File: src/rtl/lsu_pkg.sv
`default_nettype none
// ----------------------------------------------------------------------------
// lsu_pkg : access sizes, FSM states and lane constants for lsu_bus_master
// Revision: 1.0
// ----------------------------------------------------------------------------
package lsu_pkg;

  typedef enum logic [1:0] {
    BYTE     = 2'd0,
    HALF     = 2'd1,
    WORD     = 2'd2,
    SIZE_ILL = 2'd3
  } size_e;

  typedef enum logic [2:0] {
    IDLE    = 3'd0,
    WR      = 3'd1,
    RD      = 3'd2,
    RD_WAIT = 3'd3,
    RMW_WR  = 3'd4,
    RESP    = 3'd5
  } lsu_state_e;

  localparam int LSU_TIMEOUT_DEF = 16;

  localparam logic [3:0] LANE_BYTE = 4'b0001;
  localparam logic [3:0] LANE_HALF = 4'b0011;
  localparam logic [3:0] LANE_WORD = 4'b1111;

  function automatic logic [31:0] lanes_to_bits(input logic [3:0] lanes);
    return {{8{lanes[3]}}, {8{lanes[2]}}, {8{lanes[1]}}, {8{lanes[0]}}};
  endfunction

endpackage
`default_nettype wire

File: src/rtl/lsu_lane_align.sv
`default_nettype none
// ----------------------------------------------------------------------------
// lsu_lane_align : byte-lane strobes, store replication, load extract and RMW merge
// Revision: 1.0
// ----------------------------------------------------------------------------
module lsu_lane_align
  import lsu_pkg::*;
(
  input  size_e       size,
  input  logic [1:0]  offset,
  input  logic        sgn,
  input  logic [31:0] wdata,
  input  logic [31:0] rdata,
  output logic [3:0]  strobe,
  output logic [31:0] wdata_rep,
  output logic [31:0] load_data,
  output logic [31:0] merged
);

  logic [31:0] shifted;

  always_comb begin
    shifted   = rdata >> {offset, 3'b000};
    strobe    = LANE_WORD;
    wdata_rep = wdata;
    load_data = shifted;
    case (size)
      BYTE: begin
        strobe    = LANE_BYTE << offset;
        wdata_rep = {4{wdata[7:0]}};
        load_data = {{24{sgn & shifted[7]}}, shifted[7:0]};
      end
      HALF: begin
        strobe    = LANE_HALF << offset;
        wdata_rep = {2{wdata[15:0]}};
        load_data = {{16{sgn & shifted[15]}}, shifted[15:0]};
      end
      default: ;
    endcase
    // new lanes come from the replicated store data, the rest from the read word
    merged = (rdata & ~lanes_to_bits(strobe)) | (wdata_rep & lanes_to_bits(strobe));
  end

endmodule
`default_nettype wire

File: src/rtl/lsu_bus_master.sv
`default_nettype none
// ----------------------------------------------------------------------------
// lsu_bus_master : single-outstanding load/store initiator on the ic0 data bus
// Option macro LSU_RMW_EN: sub-word stores run as read-modify-write.
// Revision: 1.0
// ----------------------------------------------------------------------------
module lsu_bus_master
  import lsu_pkg::*;
#(
  parameter int TIMEOUT = LSU_TIMEOUT_DEF
) (
  input  logic        clk,
  input  logic        rst_n,
  input  logic        req_valid,
  output logic        req_ready,
  input  logic        req_we,
  input  logic [1:0]  req_size,
  input  logic        req_signed,
  input  logic [31:0] req_addr,
  input  logic [31:0] req_wdata,
  output logic        rsp_valid,
  output logic [31:0] rsp_rdata,
  output logic        rsp_err,
  output logic        ic0_c_axi_mst_wr_valid,
  output logic        ic0_c_axi_mst_rd_valid,
  output logic [31:0] ic0_axi_mst_wr_addr,
  output logic [31:0] ic0_axi_mst_rd_addr,
  output logic [31:0] ic0_axi_mst_wr_data,
  output logic [3:0]  ic0_axi_mst_wr_strobe,
  input  logic        ic0_c_axi_slv_rd_ready_1,
  input  logic [31:0] ic0_axi_slv_rd_data_1
);

  localparam int CNT_W = $clog2(TIMEOUT + 1);
`ifdef LSU_RMW_EN
  localparam bit RMW_EN = 1'b1;
`else
  localparam bit RMW_EN = 1'b0;
`endif

  lsu_state_e       state_q, state_d;
  logic [CNT_W-1:0] cnt_q, cnt_d;
  logic             we_q, we_d;
  size_e            size_q, size_d;
  logic             sgn_q, sgn_d;
  logic [1:0]       off_q, off_d;
  logic [31:0]      wdata_q, wdata_d;

  logic             req_ready_q, req_ready_d;
  logic             rsp_valid_q, rsp_valid_d;
  logic [31:0]      rsp_rdata_q, rsp_rdata_d;
  logic             rsp_err_q, rsp_err_d;
  logic             wr_valid_q, wr_valid_d;
  logic             rd_valid_q, rd_valid_d;
  logic [31:0]      wr_addr_q, wr_addr_d;
  logic [31:0]      rd_addr_q, rd_addr_d;
  logic [31:0]      wr_data_q, wr_data_d;
  logic [3:0]       wr_strobe_q, wr_strobe_d;

  size_e            size_in;
  logic             idle;
  logic             req_bad;
  size_e            al_size;
  logic [1:0]       al_off;
  logic             al_sgn;
  logic [31:0]      al_wdata;
  logic [3:0]       al_strobe;
  logic [31:0]      al_wdata_rep;
  logic [31:0]      al_load;
  logic [31:0]      al_merged;

  assign size_in = size_e'(req_size);
  assign idle    = (state_q == IDLE);

  // the aligner sees the live request in IDLE and the captured one afterwards
  assign al_size  = idle ? size_in        : size_q;
  assign al_off   = idle ? req_addr[1:0]  : off_q;
  assign al_sgn   = idle ? req_signed     : sgn_q;
  assign al_wdata = idle ? req_wdata      : wdata_q;

  lsu_lane_align u_align (
    .size      (al_size),
    .offset    (al_off),
    .sgn       (al_sgn),
    .wdata     (al_wdata),
    .rdata     (ic0_axi_slv_rd_data_1),
    .strobe    (al_strobe),
    .wdata_rep (al_wdata_rep),
    .load_data (al_load),
    .merged    (al_merged)
  );

  always_comb begin
    req_bad = 1'b0;
    case (size_in)
      HALF:     req_bad = req_addr[0];
      WORD:     req_bad = |req_addr[1:0];
      SIZE_ILL: req_bad = 1'b1;
      default:  ;
    endcase
  end

  always_comb begin
    state_d     = state_q;
    cnt_d       = cnt_q;
    we_d        = we_q;
    size_d      = size_q;
    sgn_d       = sgn_q;
    off_d       = off_q;
    wdata_d     = wdata_q;
    req_ready_d = req_ready_q;
    rsp_valid_d = 1'b0;
    rsp_rdata_d = '0;
    rsp_err_d   = 1'b0;
    wr_valid_d  = 1'b0;
    rd_valid_d  = 1'b0;
    wr_addr_d   = wr_addr_q;
    rd_addr_d   = rd_addr_q;
    wr_data_d   = wr_data_q;
    wr_strobe_d = wr_strobe_q;
    case (state_q)
      IDLE: begin
        if (req_valid && req_ready_q) begin
          we_d        = req_we;
          size_d      = size_in;
          sgn_d       = req_signed;
          off_d       = req_addr[1:0];
          wdata_d     = req_wdata;
          req_ready_d = 1'b0;
          if (req_bad) begin
            state_d     = RESP;
            rsp_valid_d = 1'b1;
            rsp_err_d   = 1'b1;
          end else if (req_we && !(RMW_EN && size_in != WORD)) begin
            state_d     = WR;
            wr_valid_d  = 1'b1;
            wr_addr_d   = {2'b00, req_addr[31:2]};
            wr_data_d   = al_wdata_rep;
            wr_strobe_d = al_strobe;
          end else begin
            state_d    = RD;
            rd_valid_d = 1'b1;
            rd_addr_d  = {2'b00, req_addr[31:2]};
          end
        end
      end
      WR, RMW_WR: begin
        state_d     = RESP;
        rsp_valid_d = 1'b1;
      end
      RD: begin
        state_d = RD_WAIT;
        cnt_d   = '0;
      end
      RD_WAIT: begin
        if (ic0_c_axi_slv_rd_ready_1) begin
          if (we_q) begin
            state_d     = RMW_WR;
            wr_valid_d  = 1'b1;
            wr_addr_d   = rd_addr_q;
            wr_data_d   = al_merged;
            wr_strobe_d = LANE_WORD;
          end else begin
            state_d     = RESP;
            rsp_valid_d = 1'b1;
            rsp_rdata_d = al_load;
          end
        end else if (cnt_q == CNT_W'(TIMEOUT)) begin
          state_d     = RESP;
          rsp_valid_d = 1'b1;
          rsp_err_d   = 1'b1;
        end else begin
          cnt_d = cnt_q + 1'b1;
        end
      end
      RESP: begin
        state_d     = IDLE;
        req_ready_d = 1'b1;
      end
      default: state_d = IDLE;
    endcase
  end

  always_ff @(posedge clk or negedge rst_n) begin
    if (!rst_n) begin
      state_q     <= IDLE;
      cnt_q       <= '0;
      we_q        <= 1'b0;
      size_q      <= BYTE;
      sgn_q       <= 1'b0;
      off_q       <= 2'b00;
      wdata_q     <= '0;
      req_ready_q <= 1'b1;
      rsp_valid_q <= 1'b0;
      rsp_rdata_q <= '0;
      rsp_err_q   <= 1'b0;
      wr_valid_q  <= 1'b0;
      rd_valid_q  <= 1'b0;
      wr_addr_q   <= '0;
      rd_addr_q   <= '0;
      wr_data_q   <= '0;
      wr_strobe_q <= '0;
    end else begin
      state_q     <= state_d;
      cnt_q       <= cnt_d;
      we_q        <= we_d;
      size_q      <= size_d;
      sgn_q       <= sgn_d;
      off_q       <= off_d;
      wdata_q     <= wdata_d;
      req_ready_q <= req_ready_d;
      rsp_valid_q <= rsp_valid_d;
      rsp_rdata_q <= rsp_rdata_d;
      rsp_err_q   <= rsp_err_d;
      wr_valid_q  <= wr_valid_d;
      rd_valid_q  <= rd_valid_d;
      wr_addr_q   <= wr_addr_d;
      rd_addr_q   <= rd_addr_d;
      wr_data_q   <= wr_data_d;
      wr_strobe_q <= wr_strobe_d;
    end
  end

  assign req_ready              = req_ready_q;
  assign rsp_valid              = rsp_valid_q;
  assign rsp_rdata              = rsp_rdata_q;
  assign rsp_err                = rsp_err_q;
  assign ic0_c_axi_mst_wr_valid = wr_valid_q;
  assign ic0_c_axi_mst_rd_valid = rd_valid_q;
  assign ic0_axi_mst_wr_addr    = wr_addr_q;
  assign ic0_axi_mst_rd_addr    = rd_addr_q;
  assign ic0_axi_mst_wr_data    = wr_data_q;
  assign ic0_axi_mst_wr_strobe  = wr_strobe_q;

endmodule
`default_nettype wire

File: config.mk
export PLATFORM = asap7
export DESIGN_NAME = lsu_bus_master
export DESIGN_NICKNAME = d
export VERILOG_FILES = /design/src/rtl/lsu_pkg.sv /design/src/rtl/lsu_lane_align.sv /design/src/rtl/lsu_bus_master.sv
export SDC_FILE = /design/constraint.sdc
export NUM_CORES = 1
export LEC_CHECK = 0
export ABC_AREA = 1
export BUFFER_PORTS_ARGS = -buffer_cell BUFx2_ASAP7_75t_R
export CORE_UTILIZATION = 25
export CORNER = WC
export CTS_CLUSTER_SIZE = 30
export DETAILED_ROUTE_END_ITERATION = 10
export PLACE_DENSITY = 0.41
export SYNTH_ARGS = -nofsm -noshare
export SYNTH_HDL_FRONTEND = slang
export SYNTH_SLANG_ARGS = --single-unit
export TNS_END_PERCENT = 10
File: constraint.sdc
# times in ps, capacitances in fF
create_clock -name clk -period 595 [get_ports clk]
set_clock_uncertainty 20 [all_clocks]
set_input_delay 29.75 -clock clk [delete_from_list [all_inputs] [get_ports clk]]
set_output_delay 29.75 -clock clk [all_outputs]
set_load 2 [all_outputs]
=== After elaboration in Yosys (flattened, before gate mapping) ===
Index checks and enable logic that the tools add are counted.

* Register bits after elaboration: 181
* Bits of input ports: 104

* Add/sub/neg operators: 1
* Equality and inequality tests: 18
* Shifts and indexed selects: 3
* Muxes and demuxes: 59
* Bitwise gates (word level): 8
* Reductions and logical operators: 14

{| class="wikitable"
|+ Operators with widths
! kind !! number
|-
| $mux 32 || 14
|-
| $pmux 32 s2 || 4
|-
| $and 32x32->32 || 2
|-
| $not 32->32 || 1
|-
| $or 32x32->32 || 1
|-
| $shr 32x5->32 || 1
|-
| $mux 4 || 5
|-
| $mux 1 || 18
|-
| $pmux 4 s2 || 2
|-
| $mux 3 || 4
|-
| $ne 2x2->1 const B || 6
|-
| $pmux 3 s4 || 1
|-
| $mux 5 || 2
|-
| $pmux 5 s2 || 1
|-
| $eq 3x2->1 const B || 2
|-
| $eq 3x3->1 const B || 2
|-
| $mux 2 || 3
|-
| $pmux 1 s2 || 3
|-
| $pmux 1 s3 || 2
|-
| $reduce_and 2->1 || 3
|-
| $reduce_and 6->1 || 1
|-
| $reduce_bool 2->1 || 3
|-
| $add 5x1->5 const B || 1
|-
| $eq 5x5->1 const B || 1
|-
| 15 further kinds || 20
|}

=== Logic depth before layout (Yosys ltp) ===
Gate-level depths: netlist of the first run.

* Word-level depth: 10
* Gate-level depth with buffers: 12
* Depth with buffers taken out: 9

=== Cells and area by module ===
From an unflattened synthesis of the first run, not the netlist that was laid out.

* Cells, all modules: 1,441
* Area total of the unflattened synthesis: 178.095 sq um

{| class="wikitable"
|+ Modules (own cells, without submodules)
! module !! instances !! cells each !! area an instance (sq um)
|-
| lsu_bus_master || 1 || 1,099 || 145.056
|-
| lsu_lane_align || 1 || 342 || 33.038
|}

=== Least setup slack after synthesis of the first run ===
No wires, ideal clock.

* Path kind: register -> register
* From: reg state_q[0]
* To: reg rsp_rdata_q[21], in the netlist rsp_rdata[21]
* Arrival: 506.8 ps
* Data required time: 535.9 ps
* Slack: 29.1 ps
* Cell stages (with the launch flop): 11
* Path buffers: 3
* Clock period less this slack: 565.9 ps
* Path through: DFFASRHQNx1 -> BUFx6f -> AND2x4 -> NAND2x2 -> OAI21x1 -> BUFx2 -> OR3x1 -> AOI21x1 -> NOR2x2 -> BUFx3 -> AOI21x1

* Longest elaborated chain between the ends: 8
* Elaborated cells between the ends (all ways): 14
* Those cells by class: eq/ne (2); shift (1); mux (7); bitwise (2); reduce/logical (2)

{| class="wikitable"
|+ RTL lines
! what !! RTL line !! RTL
|-
| from (decl) || lsu_bus_master.sv:41 || <nowiki>lsu_state_e state_q, state_d;</nowiki>
|-
| from (signal assigned) || lsu_bus_master.sv:204 || <nowiki>state_q <= state_d;</nowiki>
|-
| $logic_not 3->1 || lsu_bus_master.sv:73 || <nowiki>assign idle = (state_q == IDLE);</nowiki>
|-
| $mux 2 || lsu_bus_master.sv:77 || <nowiki>assign al_off = idle ? req_addr[1:0] : off_q;</nowiki>
|-
| $shr 32x5->32 || lsu_lane_align.sv:23 || <nowiki>shifted = rdata >> {offset, 3'b000};</nowiki>
|-
| $and 1x1->1, on equally long branches || lsu_lane_align.sv:36, lsu_lane_align.sv:31 ||
|-
| $pmux 32 s2 || lsu_lane_align.sv:27 || <nowiki>case (size)</nowiki>
|-
| $mux 32 || lsu_bus_master.sv:157 || <nowiki>if (we_q) begin</nowiki>
|-
| $mux 32 || lsu_bus_master.sv:156 || <nowiki>if (ic0_c_axi_slv_rd_ready_1) begin</nowiki>
|-
| $mux 32 (*) || lsu_bus_master.sv:121 || <nowiki>case (state_q)</nowiki>
|-
| via rsp_rdata_d[21] || lsu_bus_master.sv:51 || <nowiki>logic [31:0] rsp_rdata_q, rsp_rdata_d;</nowiki>
|-
| to (signal assigned) || lsu_bus_master.sv:213 || <nowiki>rsp_rdata_q <= rsp_rdata_d;</nowiki>
|-
| to (decl) || lsu_bus_master.sv:51 ||
|}

The timed path passes the listed nets; every way through them passes the cells marked *.
A chain may end at the register's enable or synchronous reset.

=== Final worst setup path of the first run ===
* From: reg state_q[0]
* To: reg cnt_q[0]

* Longest elaborated chain between the ends: 3
* Elaborated cells between the ends (all ways): 7
* Those cells by class: eq/ne (4); mux (1); reduce/logical (2)

{| class="wikitable"
|+ RTL lines
! what !! RTL line !! RTL
|-
| $eq 3x2->1 || lsu_bus_master.sv:121 ||
|-
| $ne 2x2->1 (no line) / $reduce_bool 2->1 (equally long branches) || - ||
|-
| $reduce_and 3->1 (no line) || - ||
|-
| to (signal assigned) || lsu_bus_master.sv:205 || <nowiki>cnt_q <= cnt_d;</nowiki>
|-
| to (decl) || lsu_bus_master.sv:42 || <nowiki>logic [CNT_W-1:0] cnt_q, cnt_d;</nowiki>
|}

Several ways; a longest one is shown, not always the timed one.

==> flow_metrics.env, run 1 <==
export IMPL_status="finished, final reports clean"
export IMPL_min_period_over_period=0.970
export IMPL_synth_top_cell_area_share=0.441
export IMPL_synth_seq_area_share=0.441
export IMPL_clockBufferDepth=2
export IMPL_rows=91
export IMPL_leakage_uw=2.24
export IMPL_drtIter0Drc=252
export IMPL_vias=13300
export IMPL_syn_to_final_growth_pct=41.5
export IMPL_path_class="flip-flop to flip-flop"
export IMPL_dp_final_hpwl_um=3600
export IMPL_die_h_um=26.8
export IMPL_drive_above_1_share=0.424
export IMPL_slew_violations=0
export IMPL_synthTopCellsByCount="198 x INVx1, 179 x DFFASRHQNx1, 177 x AO21x1"
export IMPL_cts_root_buf="BUFx8"
export IMPL_tns_ps=0
export IMPL_grt_overflow=0
export IMPL_netlist_instances=1188
export IMPL_grt_pass1_vias=12600
export IMPL_dp_worst_setup_slack_ps=-2.95
export IMPL_powerDensity_nw_per_um2=8890
export IMPL_required_ps=659
export IMPL_boundaryPins=241
export IMPL_htreeDepth=4
export IMPL_coreArea_um2=608
export IMPL_cts_buffers=17
export IMPL_grt_max_degree=78
export IMPL_synth_warnings=1
export IMPL_finalHoldViolations=0
export IMPL_dieWidth_um=26.8
export IMPL_finalSetupViolCount=0
export IMPL_syn_cell_area_um2=154
export IMPL_yosysMostFrequentCell="INVx1"
export IMPL_slew_headroom=0.125
export IMPL_worst_pin_slew_ps=280
export IMPL_max_freq_ghz=1.73
export IMPL_grtUsageTotal=0.0842
export IMPL_layout_cells_non_filler=2167
export IMPL_dieArea_um2=718
export IMPL_cp_start_kind="flip-flop"
export IMPL_ant_nets=0
export IMPL_drt_pass1_iterations=4
export IMPL_synth_distinct_cells=28
export IMPL_route_m3_wl_um=2300
export IMPL_m2_length_um=2230
export IMPL_initial_utilization=0.253
export IMPL_n_antenna_cell=0
export IMPL_synth_area_leaders="DFFASRHQNx1 44%, AO21x1 10%, AOI21x1 8.6%"
export IMPL_port_buffers=236
export IMPL_synth_top_cell_by_area="DFFASRHQNx1"
export IMPL_rsz0062_at_grt="false"
export IMPL_place_congestion=0.563
export IMPL_drt_total_wl_um=4960
export IMPL_cts_tree="built"
export IMPL_wl_per_cell_um=2.29
export IMPL_synth_async_reset_ratio=1.00
export IMPL_cp_arrival_ps=641
export IMPL_worstHoldPathType="input pin to asynchronous set/reset pin"
export IMPL_path_clk_slew_ps=20
export IMPL_final_nets=2078
export IMPL_wl_m4_um=265
export IMPL_peakVddDrop_v=0.00294
export IMPL_clk_latency_ps=120
export IMPL_clock_sinks=179
export IMPL_ys_ff_latch=179
export IMPL_grt_first_pass_wirelength_um=7460
export IMPL_remaining_drc_errors=0
export IMPL_synth_ff_type="DFFASRHQNx1"
export IMPL_fin_ws_ps=17.9
export IMPL_synth_area_per_cell_um2=0.129
export IMPL_place_inst=1754
export IMPL_cp_end_kind="flip-flop"
export IMPL_cap_violations=0
export IMPL_period_needed_ps=577
export IMPL_crit_fanout=31
export IMPL_viasPerCell=6.15
## report_power, final
| part | internal, uW | leakage (uW) | total [uW] | switching, uW |
|---|---|---|---|---|
| combinational | 512 | 1.67 | 1140 | 630 |
| clock | 180 | 0.145 | 299 | 118 |
| sequential | 424 | 0.417 | 493 | 67.7 |
## registers in the layout (all words and copies together), names as in the netlist
signal and flops:
cnt_q 5, ic0_axi_mst_rd_addr 30, ic0_axi_mst_wr_addr 30, ic0_axi_mst_wr_data 32, ic0_axi_mst_wr_strobe 4, ic0_c_axi_mst_rd_valid 1, ic0_c_axi_mst_wr_valid 1, off_q 2
req_ready 1, rsp_err 1, rsp_rdata 32, rsp_valid 1, sgn_q 1, size_q 2, state_q 3, wdata_q 32
we_q 1
## through the flow
| stage | area, um^2 | total power (uW) | hold WS (ps) | util |
|---|---|---|---|---|
| finish | 218 | 1940 | 6.37 | 0.358 |
| CTS | 216 | 1950 | -7.03 | 0.355 |
| floorplan | 162 | 1300 | -33.1 | - |
| detailed placement | 183 | 1550 | 46.5 | 0.300 |
| global route | 218 | 2030 | 0.294 | 0.358 |
| global placement | 183 | 1550 | 47.9 | 0.300 |
## critical path, stage by stage (launching register included)
cell	delay, ps
DFFASRHQNx1	114
BUFx2	63
INVx1	34
AND3x1	59
INVx4	21
BUFx3	71
OR3x1	92
NAND2x1	29
OA21x2	36
## final timing paths
| check | start | endpoint | slack, ps | depth (start not counted) |
|---|---|---|---|---|
| setup reg to reg | state_q[0] | cnt_q[0] | 18 | 8 |
| hold / removal | rst_n | we_q | 6 | 5 |
| max in group asynchronous | rst_n | req_ready | 427 | 5 |
| hold reg to reg | ic0_axi_mst_wr_strobe[1] | ic0_axi_mst_wr_strobe[1] | 67 | 1 |
| min in group clk | req_wdata[25] | wdata_q[25] | 8 | 5 |
| setup / recovery | state_q[0] | cnt_q[0] | 18 | 8 |
## repair_timing
| item | in CTS | in global routing |
|---|---|---|
| setup buffers | 0 | 3 |
| hold buffers | 358 | 22 |
| endpoints found under the hold margin | 246 | 22 |
| pin swaps | 1 | 1 |
| endpoints found under the setup margin | 11 | 51 |
| cloned | 0 | 0 |
## logic make-up (layout without fill, tap and decap cells)
family / count (synthesis) / after routing / share of synthesized area
AO/OA/AOI/OAI: 405 / 405 / 0.274
buffers and inverters: 278 / 894 / 0.0957
flip-flops: 179 / 179 / 0.441
other: 2 / 183 / 0.000569
AND/OR/NAND/NOR: 324 / 324 / 0.189
## cell usage in the layout (no fill, tap or decap), drive strengths merged
master,synthesis,final
OAI22,8,8
AND2,109,109
OA21,25,25
AOI22,4,4
AOI21,113,113
NAND2,60,60
OR3,14,14
AO21,177,177
BUF,77,686
AO32,2,2
TIEHI,1,179
OAI21,74,74
AO221,1,1
OA211,1,1
AND4,9,9
DFFASRHQN,179,179
INV,201,208
AND3,8,8
OR2,1,1
NOR2,123,123
TIELO,1,4
## layer usage
metal,track usage,part of all wire
M2,0.210,0.45
M3,0.157,0.46
M4,0.0237,0.053
M5,0.0234,0.034
M6,0,0
M7,0,0
## cell type report
class,count,area [um^2]
Fill cell,3277,390
Multi-Input combinational cell,729,71.2
Sequential cell,179,67.9
Timing Repair Buffer,663,49.6
Inverter,201,8.91
Tie cell,183,8.00
Clock buffer,23,6.31
Tap cell,182,5.31
Clock inverter,7,0.569
(Power assumes the default switching activity.)
==> run 2, diff against run 1 <==
clock period = 740 ps   (was 595 ps; I/O delays follow)
==> run 2 against run 1 <==
Compared with the run above:
- cell area down 2.7%
- critical endpoint is now ic0_axi_mst_wr_data[15]
- critical path type unchanged
- sequential share of layout area up 0.86 points
- count of clock-buffer cells in the layout down 1
- setup slack better by 26 ps
- largest power group unchanged
- maximum frequency down 17%
- clock power down 19%
==> flow_metrics.env, run 2 (synthesis results as in run 1) <==
export IMPL_min_period_over_period=0.941
export IMPL_port_buffers=236
export IMPL_power_switching_uw=654
export IMPL_clk_latency_ps=120
export IMPL_rows=91
export IMPL_clock_sinks=179
export IMPL_p_int_uw=883
export IMPL_grt_pass1_vias=12200
export IMPL_clockBufferDepth=2
export IMPL_r2r_slack_ps=44
export IMPL_n_antenna_cell=0
export IMPL_p_comb_frac=0.584
export IMPL_required_ps=802
export IMPL_boundaryPins=241
export IMPL_drtIter0Drc=244
export IMPL_status="finished, final reports clean"
export IMPL_cp_start_kind="flip-flop"
export IMPL_vias=13100
export IMPL_seq_power_share=0.258
export IMPL_slew_headroom=0.150
export IMPL_dieArea_um2=718
export IMPL_final_common_cell="BUFx2"
export IMPL_crit_fanout=21
export IMPL_grtUsagem4=0.0210
export IMPL_grt_overflow=0
export IMPL_viasPerCell=6.23
export IMPL_grtUsagem2=0.203
export IMPL_dp_final_hpwl_um=3490
export IMPL_drt_total_wl_um=4800
export IMPL_grt_busiest_layer="M2"
export IMPL_cp_arrival_ps=759
export IMPL_fill_cells=3189
export IMPL_initial_utilization=0.253
export IMPL_power_frac_clock=0.158
export IMPL_finalHoldViolations=0
export IMPL_htreeDepth=4
export IMPL_fin_area_um2=212
export IMPL_worstHoldPathType="input pin to flip-flop"
export IMPL_peakVddDrop_v=0.00231
export IMPL_coreArea_um2=608
export IMPL_die_h_um=26.8
export IMPL_wl_per_cell_um=2.29
export IMPL_grtUsagem3=0.153
export IMPL_final_nets=2004
export IMPL_cp_end_kind="flip-flop"
export IMPL_grtUsageTotal=0.0818
export IMPL_ant_nets=0
export IMPL_cap_violations=0
export IMPL_place_congestion=0.568
export IMPL_path_class="flip-flop to flip-flop"
export IMPL_final_cell_mix="578 x BUFx2, 196 x INVx1, 179 x DFFASRHQNx1, 179 x TIEHIx1, 177 x AO21x1"
export IMPL_cts_tree="built"
export IMPL_p_sw_frac=0.425
export IMPL_cts_buffers=17
export IMPL_grt_first_pass_wirelength_um=7220
export IMPL_dieWidth_um=26.8
export IMPL_cts_root_buf="BUFx8"
export IMPL_tns_ps=0
export IMPL_powerDensity_nw_per_um2=7270
export IMPL_rsz0062_at_grt="false"
export IMPL_drt_pass1_iterations=4
export IMPL_drive_above_1_share=0.403
export IMPL_worst_pin_slew_ps=272
export IMPL_finalSetupViolCount=0
export IMPL_leakage_uw=2.16
export IMPL_remaining_drc_errors=0
export IMPL_path_clk_slew_ps=21
export IMPL_syn_to_final_growth_pct=37.7
export IMPL_slew_violations=0
export IMPL_placed_cell_area_um2=181
export IMPL_period_needed_ps=696
export IMPL_grt_max_degree=80
export IMPL_max_freq_ghz=1.44
## run 2: cell types whose count changed in the layout (fill, tap and decap cells not counted), sizes merged
| cell | delta |
|---|---|
| BUF | -75 |
| INV | +3 |
## run 2: power by group through the flow
| stage | Combinational (uW) | Sequential [uW] | Clock (uW) |
|---|---|---|---|
| global route | 949 | 404 | 258 |
| detailed placement | 828 | 402 | 0 |
| floorplan | 656 | 392 | 0 |
| CTS | 904 | 398 | 250 |
| finish | 899 | 398 | 243 |
| global placement | 827 | 402 | 0 |
## run 2: worst paths after layout
check	from	endpoint	cells after the start
worst min-delay path	ic0_axi_slv_rd_data_1[21]	ic0_axi_mst_wr_data[21]	6
worst max-delay path	state_q[2]	ic0_axi_mst_wr_data[15]	9
worst min register to register	ic0_axi_mst_wr_strobe[1]	ic0_axi_mst_wr_strobe[1]	1
max in group asynchronous	rst_n	rsp_rdata[0]	5
min in group asynchronous	rst_n	wdata_q[21]	5
worst max register to register	state_q[2]	ic0_axi_mst_wr_data[15]	9
## run 2: critical path, cell delays in order, from the launching register on
cell and delay, ps:
DFFASRHQNx1 124, AND2x4 65, NAND2x2 61, OAI21x1 47, INVx2 83, OAI21x1 97
NOR2x2 69, AOI21x1 26, BUFx2 39, AOI21x1 18
## run 2: routing by layer
metal / wire length (um) / vias up / part of all wire
M7: 0 / - / 0
M6: 0 / 0 / 0
M5: 164 / 4 / 0.034
M4: 260 / 185 / 0.054
M3: 2220 / 603 / 0.46
M2: 2150 / 7262 / 0.45
M1: - / 5000 / -
## run 2: layout make-up
| class | count | area (um^2) | share of cell area |
|---|---|---|---|
| multi-input combinational | 729 | 71.2 | 0.336 |
| sequential | 179 | 67.9 | 0.320 |
| timing repair buffer | 589 | 43.5 | 0.206 |
| inverter | 201 | 8.91 | 0.0421 |
| tie | 183 | 8.00 | 0.0378 |
| clock buffer | 22 | 6.18 | 0.0292 |
| tap | 182 | 5.31 | 0.0251 |
| clock inverter | 10 | 0.889 | 0.00420 |
## run 2: timing repair
action / in CTS / in global routing
hold buffers: 328 / 0
setup buffers: 0 / 0
hold endpoints to repair: 227 / 0
## run 2: stage by stage
stage	std cells	hold WS (ps)	util	power, uW	setup slack (ps)
floorplan	1369	-25.8	-	1050	174
global placement	1735	44.0	0.297	1230	93.6
detailed placement	1735	44.8	0.297	1230	83.4
CTS	2095	0.198	0.349	1550	52.0
global route	2095	0.536	0.349	1610	23.9
finish	2095	8.94	0.349	1540	43.7
==> run 3, diff against run 2 <==
PLACE_DENSITY = 0.43   (was 0.41)
clock period = 600 ps   (was 740 ps; I/O delays follow)
==> run 3 against run 2 <==
Compared with the run above:
- non-clock buffer count up 80
- routed wire length is 0.60% lower
- maximum frequency up 18%
- die area stayed put
- power grew 25%
- final cell count grew 3.8%
- cell area increased by 3.0%
- sequential power rose by 23%
- sequential share of layout area shrank 0.92 points
- combinational power grew 26%
- worst hold slack got worse by 3.4 ps
- register-to-register slack worse by 34 ps
- critical path type unchanged
==> flow_metrics.env, run 3 (synthesis results as in run 1) <==
export IMPL_status="finished, final reports clean"
export IMPL_initial_utilization=0.253
export IMPL_final_nets=2084
export IMPL_slew_violations=0
export IMPL_die_h_um=26.8
export IMPL_required_ps=664
export IMPL_remaining_drc_errors=0
export IMPL_n_antenna_cell=0
export IMPL_finalHoldViolations=0
export IMPL_path_clk_slew_ps=21
export IMPL_cts_root_buf="BUFx8"
export IMPL_min_path_cells=5
export IMPL_grtUsageTotal=0.0811
export IMPL_coreArea_um2=608
export IMPL_leakage_uw=2.25
export IMPL_viasPerCell=6.11
export IMPL_powerDensity_nw_per_um2=8800
export IMPL_wl_per_cell_um=2.19
export IMPL_cap_violations=0
export IMPL_path_class="flip-flop to flip-flop"
export IMPL_final_cell_mix="652 x BUFx2, 196 x INVx1, 179 x DFFASRHQNx1, 179 x TIEHIx1, 177 x AO21x1"
export IMPL_rows=91
export IMPL_grt_pass1_vias=12300
export IMPL_drt_total_wl_um=4770
export IMPL_worst_pin_slew_ps=226
export IMPL_port_buffers=236
export IMPL_hp_start="req_wdata[5]"
export IMPL_rsz0062_at_grt="true"
export IMPL_period_needed_ps=590
export IMPL_peakVddDrop_v=0.00244
export IMPL_r2r_slack_ps=10
export IMPL_fill_cells=3164
export IMPL_cp_end_kind="flip-flop"
export IMPL_max_freq_ghz=1.69
export IMPL_r2r_start="state_q[0]"
export IMPL_dieArea_um2=718
export IMPL_clock_sinks=179
export IMPL_tns_ps=0
export IMPL_grt_overflow=0
export IMPL_clockBufferDepth=2
export IMPL_ant_nets=0
export IMPL_grt_first_pass_wirelength_um=7180
export IMPL_dp_final_hpwl_um=3540
export IMPL_final_common_cell="BUFx2"
export IMPL_worstHoldPathType="input pin to flip-flop"
export IMPL_syn_to_final_growth_pct=41.8
export IMPL_min_to="wdata_q[5]"
export IMPL_clk_latency_ps=119
export IMPL_boundaryPins=241
export IMPL_cp_start_kind="flip-flop"
export IMPL_min_period_over_period=0.984
export IMPL_vias=13300
export IMPL_reg2reg_depth=10
export IMPL_cts_buffers=17
export IMPL_hold_ws_ps=5.52
export IMPL_multi_input_area_um2=71.2
export IMPL_cp_arrival_ps=654
export IMPL_finalSetupViolCount=0
export IMPL_drt_pass1_iterations=4
export IMPL_htreeDepth=4
export IMPL_slew_headroom=0.295
export IMPL_placed_cell_area_um2=183
export IMPL_cts_tree="built"
export IMPL_grt_max_degree=78
export IMPL_drive_above_1_share=0.426
export IMPL_drtIter0Drc=175
export IMPL_dieWidth_um=26.8
export IMPL_rr_endpoint="ic0_axi_mst_wr_data[14]"
export IMPL_fin_area_um2=218
export IMPL_register_area_um2=67.9
export IMPL_place_congestion=0.556
export IMPL_crit_fanout=8
run 3: per-stage QoR:
step	total power, uW	std cells	worst slack [ps]	utilization
4_1_cts	1930	2146	5.32	0.355
5_1_grt	2010	2174	-7.89	0.359
3_3_place_gp	1530	1757	16.0	0.300
6_report	1920	2174	9.79	0.359
2_1_floorplan	1290	1369	34.1	-
3_5_place_dp	1530	1757	14.1	0.300
run 3: critical path: stages, from the launching register on:
cell and delay, ps:
DFFASRHQNx1 120, NAND2x2 53, BUFx2 52, OAI21x1 21, OAI21x1 41, AOI21x1 45
OAI21x1 57, BUFx2 66, OAI22x1 30, AOI21x1 21, BUFx2 28
run 3: power breakdown:
| group | switching [uW] | leakage [uW] | internal (uW) | total (uW) |
|---|---|---|---|---|
| registers | 69.8 | 0.417 | 421 | 491 |
| logic | 621 | 1.69 | 506 | 1130 |
| clock network | 121 | 0.147 | 178 | 299 |
run 3: worst max-delay path by stage:
| stage | startpoint | end | slack (ps) |
|---|---|---|---|
| 6_report | state_q[0] | ic0_axi_mst_wr_data[14] | 10 |
| 4_1_cts | state_q[0] | ic0_axi_mst_wr_data[11] | 5 |
| 2_1_floorplan | state_q[0] | rsp_rdata[21] | 34 |
| 3_3_place_gp | state_q[1] | rsp_rdata[24] | 16 |
| 5_1_grt | state_q[0] | ic0_axi_mst_wr_data[14] | -8 |
| 3_5_place_dp | state_q[1] | rsp_rdata[19] | 14 |
run 3: layer usage:
metal / track usage / wire length, um / part of all wire
M3: 0.152 / 2210 / 0.46
M4: 0.0221 / 312 / 0.065
M5: 0.0250 / 175 / 0.037
M6: 0 / 0 / 0
M2: 0.199 / 2070 / 0.43
M7: 0 / 0 / 0
run 3: layout make-up:
cell class              count  share of cell area
multi-input cells         729               0.326
well taps                 182              0.0243
clock inverters             9             0.00475
inverters                 201              0.0408
repair buffers            669               0.228
clock buffers              22              0.0283
tie cells                 183              0.0367
flip-flops and latches    179               0.311
run 3: timing repair:
item	4_1_cts	5_1_grt
endpoints found under the hold margin	224	32
hold buffers	358	27
setup buffers	0	1
endpoints found under the setup margin	0	39
